[config.mk]
export PLATFORM = ihp-sg13g2
export DESIGN_NAME = esc_sequencer
export DESIGN_NICKNAME = d
export VERILOG_FILES = /design/src/rtl/esc_pkg.sv /design/src/rtl/esc_slew_channel.sv /design/src/rtl/esc_sequencer.sv
export SDC_FILE = /design/constraint.sdc
export NUM_CORES = 1
export LEC_CHECK = 0
export ABC_AREA = 1
export BUFFER_PORTS_ARGS = -buffer_cell sg13g2_buf_2
export CAP_MARGIN = 25
export CORE_UTILIZATION = 35
export DETAILED_ROUTE_END_ITERATION = 12
export PLACE_DENSITY = 0.48
export SKIP_CTS_REPAIR_TIMING = 1
export SYNTH_ARGS = -nofsm -noshare
export SYNTH_HDL_FRONTEND = slang
export SYNTH_HIERARCHICAL = 1
export SYNTH_SLANG_ARGS = --single-unit
export TNS_END_PERCENT = 20
[constraint.sdc]
create_clock -name clk -period 3.8 [get_ports clk]
set_input_delay 0.57 -clock clk [delete_from_list [all_inputs] [get_ports clk]]
set_output_delay 0.57 -clock clk [all_outputs]
set_load 0.02 [all_outputs]
[src/rtl/esc_pkg.sv]
// Shared types and defaults for the ESC arm/run/disarm sequencer.
package esc_pkg;

  typedef enum logic [1:0] {
    ST_DISARMED = 2'd0,
    ST_ARMING   = 2'd1,
    ST_RUN      = 2'd2,
    ST_FAILSAFE = 2'd3
  } esc_state_e;

  localparam int unsigned SPEED_W          = 16;
  localparam int unsigned DEF_FRAME_CYCLES = 100000;
  localparam int unsigned DEF_MAX_CMD      = 45000;

  // Unsigned ceiling clamp of a commanded speed.
  function automatic logic [SPEED_W-1:0] clamp_speed(input logic [SPEED_W-1:0] cmd,
                                                     input logic [SPEED_W-1:0] ceil);
    return (cmd > ceil) ? ceil : cmd;
  endfunction

endpackage

[src/rtl/esc_slew_channel.sv]
// One motor channel: clamped target register and per-frame slew-limited speed.
module esc_slew_channel
  import esc_pkg::*;
#(
  parameter int unsigned SLEW_STEP = 500,
  parameter int unsigned MAX_CMD   = DEF_MAX_CMD
) (
  input  logic               clk,
  input  logic               rst_n,
  input  logic [SPEED_W-1:0] i_cmd,
  input  logic               i_load,
  input  logic               i_clr,
  input  logic               i_step,
  input  logic               i_zero,
  output logic [SPEED_W-1:0] o_speed,
  output logic               o_step_zero_c
);

  localparam int unsigned        CALC_W = SPEED_W + 1;
  localparam logic [CALC_W-1:0]  STEP   = CALC_W'(SLEW_STEP);
  localparam logic [SPEED_W-1:0] CEIL   = SPEED_W'(MAX_CMD);

  logic [SPEED_W-1:0] r_tgt;
  logic [SPEED_W-1:0] r_cur;
  logic [SPEED_W-1:0] w_step_val;
  logic [CALC_W-1:0]  w_cur_x;
  logic [CALC_W-1:0]  w_tgt_x;
  logic [CALC_W-1:0]  w_up_gap;
  logic [CALC_W-1:0]  w_dn_gap;
  logic [CALC_W-1:0]  w_next_x;

  // Move toward the target by at most STEP; landing exactly on it otherwise.
  always_comb begin
    w_cur_x  = {1'b0, r_cur};
    w_tgt_x  = {1'b0, r_tgt};
    w_up_gap = w_tgt_x - w_cur_x;
    w_dn_gap = w_cur_x - w_tgt_x;
    w_next_x = w_cur_x;
    if (w_cur_x < w_tgt_x) begin
      w_next_x = (w_up_gap > STEP) ? (w_cur_x + STEP) : w_tgt_x;
    end else if (w_cur_x > w_tgt_x) begin
      w_next_x = (w_dn_gap > STEP) ? (w_cur_x - STEP) : w_tgt_x;
    end
    w_step_val = SPEED_W'(w_next_x);
  end

  always_ff @(posedge clk or negedge rst_n) begin
    if (!rst_n) begin
      r_tgt <= '0;
      r_cur <= '0;
    end else begin
      if (i_clr) begin
        r_tgt <= '0;
      end else if (i_load) begin
        r_tgt <= clamp_speed(i_cmd, CEIL);
      end
      if (i_zero) begin
        r_cur <= '0;
      end else if (i_step) begin
        r_cur <= w_step_val;
      end
    end
  end

  assign o_speed       = r_cur;
  assign o_step_zero_c = (w_step_val == '0);

endmodule

[src/rtl/esc_sequencer.sv]
// Frame scheduler and arm/run/failsafe sequencer feeding NUM_MOTORS PWM blocks.
module esc_sequencer
  import esc_pkg::*;
#(
  parameter int unsigned NUM_MOTORS     = 4,
  parameter int unsigned FRAME_CYCLES   = DEF_FRAME_CYCLES,
  parameter int unsigned ARM_FRAMES     = 1000,
  parameter int unsigned TIMEOUT_FRAMES = 50,
  parameter int unsigned SLEW_STEP      = 500,
  parameter int unsigned MAX_CMD        = DEF_MAX_CMD
) (
  input  logic                          clk,
  input  logic                          rst_n,
  input  logic                          arm_req,
  input  logic                          disarm_req,
  input  logic                          cmd_valid,
  input  logic [SPEED_W*NUM_MOTORS-1:0] cmd_speed,
  output logic [SPEED_W*NUM_MOTORS-1:0] speed_out,
  output logic                          speed_oe,
  output logic                          armed,
  output logic [1:0]                    state,
  output logic                          fault
);

  localparam int unsigned FRAME_W = $clog2(FRAME_CYCLES);
  localparam int unsigned ARM_W   = $clog2(ARM_FRAMES) + 1;
  localparam int unsigned TO_W    = $clog2(TIMEOUT_FRAMES) + 1;

  logic [FRAME_W-1:0]    r_frame_cnt;
  logic [ARM_W-1:0]      r_arm_cnt;
  logic [TO_W-1:0]       r_to_cnt;
  esc_state_e            r_state;
  esc_state_e            w_next;
  logic                  r_oe;
  logic                  r_armed;
  logic                  r_fault;
  logic                  w_tick;
  logic                  w_set_fault;
  logic                  w_clr_tgt;
  logic                  w_load_tgt;
  logic                  w_step;
  logic [NUM_MOTORS-1:0] w_ch_zero;
  logic                  w_all_zero;

  assign w_tick     = (r_frame_cnt == FRAME_W'(FRAME_CYCLES - 1));
  assign w_all_zero = &w_ch_zero;

  always_comb begin
    w_next      = r_state;
    w_set_fault = 1'b0;
    if (disarm_req) begin
      w_next = ST_DISARMED;
    end else begin
      unique case (r_state)
        ST_DISARMED: begin
          if (arm_req && !r_fault) w_next = ST_ARMING;
        end
        ST_ARMING: begin
          if (!arm_req) begin
            w_next = ST_DISARMED;
          end else if (w_tick && (r_arm_cnt == ARM_W'(ARM_FRAMES - 1))) begin
            w_next = ST_RUN;
          end
        end
        ST_RUN: begin
          // A command in the final idle frame keeps the link alive.
          if (w_tick && !cmd_valid && (r_to_cnt == TO_W'(TIMEOUT_FRAMES - 1))) begin
            w_next      = ST_FAILSAFE;
            w_set_fault = 1'b1;
          end else if (!arm_req) begin
            w_next = ST_FAILSAFE;
          end
        end
        ST_FAILSAFE: begin
          if (w_tick && w_all_zero) w_next = ST_DISARMED;
        end
        default: w_next = ST_DISARMED;
      endcase
    end
  end

  // Targets read zero throughout FAILSAFE and are wiped on each entry to DISARMED.
  assign w_clr_tgt  = (w_next == ST_FAILSAFE) ||
                      ((w_next == ST_DISARMED) && (r_state != ST_DISARMED));
  assign w_load_tgt = cmd_valid && (r_state != ST_FAILSAFE);
  assign w_step     = w_tick && ((r_state == ST_RUN) || (r_state == ST_FAILSAFE));

  always_ff @(posedge clk or negedge rst_n) begin
    if (!rst_n) begin
      r_frame_cnt <= '0;
      r_arm_cnt   <= '0;
      r_to_cnt    <= '0;
      r_state     <= ST_DISARMED;
      r_oe        <= 1'b0;
      r_armed     <= 1'b0;
      r_fault     <= 1'b0;
    end else begin
      r_frame_cnt <= w_tick ? '0 : (r_frame_cnt + FRAME_W'(1));
      r_oe        <= w_tick;
      r_state     <= w_next;
      r_armed     <= (w_next == ST_RUN);
      if (w_set_fault) begin
        r_fault <= 1'b1;
      end else if ((r_state == ST_DISARMED) && !arm_req) begin
        r_fault <= 1'b0;
      end
      if (w_next != ST_ARMING) begin
        r_arm_cnt <= '0;
      end else if (w_tick && (r_state == ST_ARMING)) begin
        r_arm_cnt <= r_arm_cnt + ARM_W'(1);
      end
      if ((w_next != ST_RUN) || cmd_valid) begin
        r_to_cnt <= '0;
      end else if (w_tick && (r_state == ST_RUN)) begin
        r_to_cnt <= r_to_cnt + TO_W'(1);
      end
    end
  end

  for (genvar g = 0; g < NUM_MOTORS; g++) begin : g_ch
    esc_slew_channel #(
      .SLEW_STEP (SLEW_STEP),
      .MAX_CMD   (MAX_CMD)
    ) u_ch (
      .clk           (clk),
      .rst_n         (rst_n),
      .i_cmd         (cmd_speed[g*SPEED_W +: SPEED_W]),
      .i_load        (w_load_tgt),
      .i_clr         (w_clr_tgt),
      .i_step        (w_step),
      .i_zero        (disarm_req),
      .o_speed       (speed_out[g*SPEED_W +: SPEED_W]),
      .o_step_zero_c (w_ch_zero[g])
    );
  end

  assign speed_oe = r_oe;
  assign armed    = r_armed;
  assign fault    = r_fault;
  assign state    = r_state;

endmodule

# --- After elaboration in Yosys (flattened, before gate mapping) ---
# Index checks and enable logic that the tools add are counted.
word_totals:
  register_bits: 168
  inputBits: 69
  out_inout_bits: 69
  elab_cells: 149
op_classes:
  add_sub_neg: 19
  order_cmp: 20
  eq_ne: 11
  n_mux: 54
  n_reduce_logical: 30
op_table:
  columns: ["op", "n"]
  rows:
  - ["$mux 16", 36]
  - ["$gt 17x9->1 const B", 8]
  - ["$sub 16x16->17", 8]
  - ["$add 16x9->16 const B", 4]
  - ["$gt 16x16->1", 4]
  - ["$gt 16x16->1 const B", 4]
  - ["$logic_not 16->1", 4]
  - ["$lt 16x16->1", 4]
  - ["$sub 16x9->16 const B", 4]
  - ["$mux 11", 2]
  - ["$add 17x1->17 const B", 1]
  - ["$eq 17x17->1 const B", 1]
  - ["$mux 17", 1]
  - ["$mux 2", 7]
  - ["$mux 7", 2]
  - ["$reduce_bool 2->1", 6]
  - ["$add 11x1->11 const B", 1]
  - ["$eq 11x10->1 const B", 1]
  - ["$logic_and 1x1->1", 11]
  - ["$eq 2x2->1 const B", 4]
  - ["$pmux 2 s4", 1]
  - ["$add 7x1->7 const B", 1]
  - ["$eq 7x6->1 const B", 1]
  - ["$mux 1", 5]
  - ["other kinds (7)", 13]

# --- Logic depth before layout (Yosys ltp) ---
logic_depth:
  ltp_word: 15
  mapped_depth: 38

# --- By module ---
# The synthesis kept the hierarchy.
modules_own_cells:
  columns: ["module", "n_inst", "cells_each", "area_per_inst_um2"]
  rows:
  - ["esc_slew_channel", 4, 675, 7088.7]
  - ["esc_sequencer", 1, 248, 3748.6]

# --- Worst setup path after synthesis ---
# Ideal clock, no wire load.
synth_timing:
  path_kind: "reg-to-reg"
  from: "register g_ch[1].u_ch.r_cur[4]"
  to: "register g_ch[0].u_ch.r_tgt[14]"
  arrival_ns: 3.181
  required_ns: 3.670
  slack_ns: 0.488
  path_stages_with_launch: 36
  path_buffers: 3
  synth_period_minus_slack_ns: 3.312
  cell_sequence: "dfrbpq_1 -> buf_8 -> xnor2_1 -> nand2_2 -> nor2_2 -> nand2_2 -> nand2_2 -> nand2_2 -> nand2_2 -> nand2_2 -> nand2_2 -> nand2_2 -> a21oi_2 -> nand3_1 -> buf_4 -> nand2_2 -> nand2_1 -> nand2_1 -> nand2_1 -> nand2_2 -> nand3_1 -> nor2_1 -> nand2_1 -> nor2_1 -> and4_1 -> nand3_1 -> nand2b_1 -> nand3_1 -> nand2_1 -> o21ai_1 -> a21oi_1 -> nor2_1 -> nor2_1 -> buf_1 -> nand3_1 -> o21ai_1"
synth_via:
  elab_chain_len: 15
  elab_cells_between_ends: 24
  classes_between: "4 x add/sub; 4 x order compare; 1 x eq/ne; 8 x mux; 7 x reduce/logical"
synth_lines:
  columns: ["item", "line", "text"]
  rows:
  - ["start, declared", "esc_slew_channel.sv:24", "logic [SPEED_W-1:0] r_cur;"]
  - ["start signal, assigned", "esc_slew_channel.sv:60", "r_cur <= w_step_val;"]
  - ["$sub 16x16->17", "esc_slew_channel.sv:37", "w_dn_gap = w_cur_x - w_tgt_x;"]
  - ["$gt 17x9->1", "esc_slew_channel.sv:42", "w_next_x = (w_dn_gap > STEP) ? (w_cur_x - STEP) : w_tgt_x;"]
  - ["$mux 16", "esc_slew_channel.sv:42", null]
  - ["$mux 16", "esc_slew_channel.sv:41", "end else if (w_cur_x > w_tgt_x) begin"]
  - ["$mux 16 *", "esc_slew_channel.sv:39", "if (w_cur_x < w_tgt_x) begin"]
  - ["$logic_not 16->1 *", "esc_slew_channel.sv:66", "assign o_step_zero_c = (w_step_val == '0);"]
  - ["named net w_ch_zero[1]", "esc_sequencer.sv:42", "logic [NUM_MOTORS-1:0] w_ch_zero;"]
  - ["$reduce_and 4->1 *", "esc_sequencer.sv:46", "assign w_all_zero = &w_ch_zero;"]
  - ["$logic_and 1x1->1 *", "esc_sequencer.sv:75", "if (w_tick && w_all_zero) w_next = ST_DISARMED;"]
  - ["$mux 2 *", "esc_sequencer.sv:75", null]
  - ["$pmux 2 s4 *", "esc_sequencer.sv:54", "unique case (r_state)"]
  - ["$mux 2 *", "esc_sequencer.sv:51", "if (disarm_req) begin"]
  - ["$logic_not 2->1", "esc_sequencer.sv:84", "((w_next == ST_DISARMED) && (r_state != ST_DISARMED));"]
  - ["$logic_and 1x1->1", "esc_sequencer.sv:84", null]
  - ["$logic_or 1x1->1 *", "esc_sequencer.sv:83", "assign w_clr_tgt = (w_next == ST_FAILSAFE) ||"]
  - ["named net w_clr_tgt", "esc_sequencer.sv:39", "logic w_clr_tgt;"]
  - ["$mux 16 / $reduce_bool 2->1 (equally long branches)", null, null]
  - ["end signal, assigned", "esc_slew_channel.sv:55", "r_tgt <= clamp_speed(i_cmd, CEIL);"]
  - ["end, declared", "esc_slew_channel.sv:23", "logic [SPEED_W-1:0] r_tgt;"]
# Mark *: on every way through the listed nets, which the timed path passes. The rest lies on a longest branch.
# A chain may end at the register's enable or synchronous reset.

# --- Final worst setup path ---
layout_timing:
  from: "register g_ch[3].u_ch.r_tgt[11]"
  to: "register g_ch[1].u_ch.r_tgt[5]"
layout_via:
  elab_chain_len: 15
  elab_cells_between_ends: 22
  classes_between: "2 x add/sub; 4 x order compare; 1 x eq/ne; 8 x mux; 7 x reduce/logical"
layout_lines:
  columns: ["item", "line"]
  rows:
  - ["start, declared", "esc_slew_channel.sv:23"]
  - ["start signal, assigned", "esc_slew_channel.sv:55"]
  - ["$sub 16x16->17", "esc_slew_channel.sv:37"]
  - ["$gt 17x9->1", "esc_slew_channel.sv:42"]
  - ["$mux 16", "esc_slew_channel.sv:42"]
  - ["$mux 16", "esc_slew_channel.sv:41"]
  - ["$mux 16 *", "esc_slew_channel.sv:39"]
  - ["$logic_not 16->1 *", "esc_slew_channel.sv:66"]
  - ["named net w_ch_zero[3]", "esc_sequencer.sv:42"]
  - ["$reduce_and 4->1 *", "esc_sequencer.sv:46"]
  - ["$logic_and 1x1->1 *", "esc_sequencer.sv:75"]
  - ["$mux 2 *", "esc_sequencer.sv:75"]
  - ["$pmux 2 s4 *", "esc_sequencer.sv:54"]
  - ["$mux 2 *", "esc_sequencer.sv:51"]
  - ["$logic_not 2->1", "esc_sequencer.sv:84"]
  - ["$logic_and 1x1->1", "esc_sequencer.sv:84"]
  - ["$logic_or 1x1->1 *", "esc_sequencer.sv:83"]
  - ["named net w_clr_tgt", "esc_sequencer.sv:39"]
  - ["$mux 16 / $reduce_bool 2->1 (equally long branches)", null]
  - ["end signal, assigned", "esc_slew_channel.sv:55"]
  - ["end, declared", "esc_slew_channel.sv:23"]
# Marks and branches as above.

==> results.md <==
* Ant diodes at 0
* CTS root buf: buf_16
* Min-Delay Startpoint: r_frame_cnt[2]
* Die area at 114100 sq um
* Worst setup EP type: register
* Buffers on Ports at 137
* Die X-Extent at 337.9 um
* Hold Path Class: reg -> reg
* Routed wire length at 90540 um
* Clk slew on worst S/H paths at 0.02 ns
* Worst Skew at 0.01321 ns
* Switching power at 5.669 mW
* Antenna-violating nets left at 0
* DR vias/cell at 5.821
* CP max stage delay at 0.21 ns
* WL Metal2 at 44960 um
* Initial DRC Count at 1074
* Yosys top cell by area: dfrbpq_1
* Initial antenna violation count at 0
* Max Fclk at 261.4 MHz
* Clock H-tree levels at 5
* Outcome: finished with violations
* CP startpoint: g_ch[3].u_ch/r_tgt[11]
* Fin nets at 3552
* Slew Viols, Final at 0
* Internal at 7.552 mW
* Synth Instances at 2948
* Final total power at 13.22 mW
* GR Overflow Total at 0
* All-Layer GR Usage at 10.27%
* Reg power frac at 23.5%
* Most used cell, CP: nand2_1
* Drt pass-1 iters at 5
* Tap Cells at 0
* Max cap viols at 0
* Post-synthesis sequential area ratio at 25.64%
* Reg2reg path depth at 35
* Post-synthesis cell area at 32100 sq um
* Vias post-DR at 20309
* Top layer reached by signal wires: Metal5
* Final HPWL DP at 75720 um
* Metal4 Wirelength at 3347 um
* RSZ-0062 raised after global routing: yes
* Pin count of the biggest net entering global routing at 17
* Die H at 337.9 um
* Sw frac at 42.87%
* Slew @ Worst Pin at 0.3520 ns
* Avg Inst Size Synth at 10.89 sq um
* Min cycle time layout at 3.826 ns
* # fillers at 6106
* Cell count after placement at 3355
* Worst EP arrival at 4.00 ns
* Layout Area Growth over Synthesis at 21.05%
* Final setup margin at -0.02581 ns
* Starting Density at 35.55%
* Top-area cell type share of the netlist area at 25.64%
* Cts bufs inserted at 49
* Startpoint types: register
* Clock Latency Late Sink at 0.31 ns
* Flop2flop setup slack at -0.03 ns
* Setup-failing EPs final at 5
* Worst EP required at 3.98 ns
* Failing checks: max-fanout violations, negative setup slack
* RePlAce Congestion at 0.5393
* WL/cell at 25.95 um
* Crit Path Max Fanout at 7
* Leakage at 3348 nW
* DP Worst Slack at -0.3813 ns
* First-pass GRT wire length at 137500 um
* Final period utilization at 100.7%
* Pwr Density at 340.3 nW/um^2
* Comb pwr share at 56.7%
* CP Class: reg -> reg
* Syn. warnings at 7
* Floorplan core area at 90300 sq um
* Crit-path slowest cell: and4_1
* Distinct cell type count after synthesis at 32
* FP Rows at 79
* Worst ir drop on vdd at 8.627 mV
* I/O pin cnt at 138
* Wire length on Metal3 at 42210 um
* Share of cells above drive strength 1 at 19.29%
* Final TNS setup at -0.04919 ns
* Synth top area cells: dfrbpq_1 26%, nand2_1 20%, xnor2_1 7.2%, o21ai_1 7.0%, nand3_1 6.9%
* Most used DFF post-synth: dfrbpq_1
* Post-synthesis register bit count at 168
* Syn Nets at 3017
* DRC errors left at 0
* Max-fanout violation count at 1
* Final Instance Count excl. Fillers at 3489
* Cell area after layout at 38860 sq um
* Top-count cell post-synth: nand2_1
* Vias in the first global route at 20377
* Final hold vios at 0
* R2r startpoint: g_ch[3].u_ch/r_tgt[11]
* Clock power frac at 19.8%
* Clk sinks at 168
* Rel. slew slack at 85.96%
* TritonCTS clock tree: done
* Clk buf depth at 3
* Post-synth top cells: 876 x nand2_1, 347 x inv_1, 247 x o21ai_1, 245 x nand3_1, 237 x nor2_1
* Hold Path Depth at 1
* Post-place instance area at 35180 sq um
==> critical path, delay by kind of cell (launching register included) <==
family / cells / cell delay, ns
flip-flops: 1 / 0.19
AND/OR/NAND/NOR: 23 / 2.31
AO/OA/AOI/OAI: 5 / 0.35
XOR/XNOR: 1 / 0.14
buffers and inverters: 6 / 0.67
==> layer usage <==
layer	vias to the layer above	GRT usage (%)
Metal1	10559	-
Metal2	9276	23.71
Metal3	467	17.58
Metal4	7	0.3259
Metal5	-	0
==> layout make-up <==
type,count,area (sq um),area share (%)
inverter,400,2359,6.069
multi-input combinational,2303,20950,53.92
clock buffer,49,2223,5.719
timing repair buffer,561,4997,12.86
sequential,168,8286,21.32
clock inverter,8,43.55,0.1121
==> power groups by stage <==
stage	clock network [mW]	logic, mW	registers [mW]
2_1_floorplan	0	4.96	3.15
3_3_place_gp	0	6.96	3.10
3_5_place_dp	0	6.98	3.10
4_1_cts	2.65	7.02	3.08
5_1_grt	2.73	8.34	3.14
6_report	2.62	7.50	3.10
==> cell usage in the layout (no fill, tap or decap) <==
cell type	netlist	routed
nand2b_1	35	35
inv_2	33	40
nor2_2	65	93
a21oi_1	121	102
xor2_1	15	15
buf_4	20	18
a21oi_2	16	35
nand2_1	876	816
inv_4	20	20
nor2b_2	1	5
xnor2_1	160	160
nand3_1	245	245
or2_1	4	4
and3_1	1	1
nand4_1	57	57
nor3_2	9	15
nor2_1	237	209
buf_2	13	186
o21ai_1	247	247
dfrbpq_1	168	137
buf_16	0	49
nand3b_1	1	1
dfrbpq_2	0	31
inv_1	347	348
nor3_1	48	42
nor4_1	1	1
and4_1	1	1
a22oi_1	16	16
and2_1	6	6
buf_8	20	28
buf_1	24	329
nand2_2	93	153
nor2b_1	32	28
a21o_1	16	16
==> path summary, 6_finish.rpt <==
path,to
max,g_ch[1].u_ch/r_tgt[5]
min,r_frame_cnt[2]
max reg2reg,g_ch[1].u_ch/r_tgt[5]
min reg2reg,r_frame_cnt[2]
max in group asynchronous,state[0]
min in group asynchronous,g_ch[1].u_ch/o_speed[13]
==> cells by family (layout without fill, tap and decap cells) <==
logic type	Yosys count	after routing	synth area share, %
xor gates and xnor gates	175	175	7.912
DFF	168	168	25.64
buffers and inverters	477	1018	10.59
and+or+nand+nor	1712	1712	43.56
AOI/OAI and AO/OA	416	416	12.30
==> sequential cells by signal (all words and copies together), names as in the netlist <==
signal / count
armed: 1
fault: 1
g_ch.u_ch/o_speed: 64
g_ch.u_ch/r_tgt: 64
r_arm_cnt: 11
r_frame_cnt: 17
r_to_cnt: 7
speed_oe: 1
state: 2
==> per-stage QoR <==
stage	hold slack (ns)	utilization, %
finish	0.2770	43.04
global route	0.2959	43.04
CTS	0.2785	41.47
detailed placement	0.2723	38.96
global placement	0.2705	38.96
floorplan	0.2580	-
No activity file was read; power rests on OpenSTA's default activity.
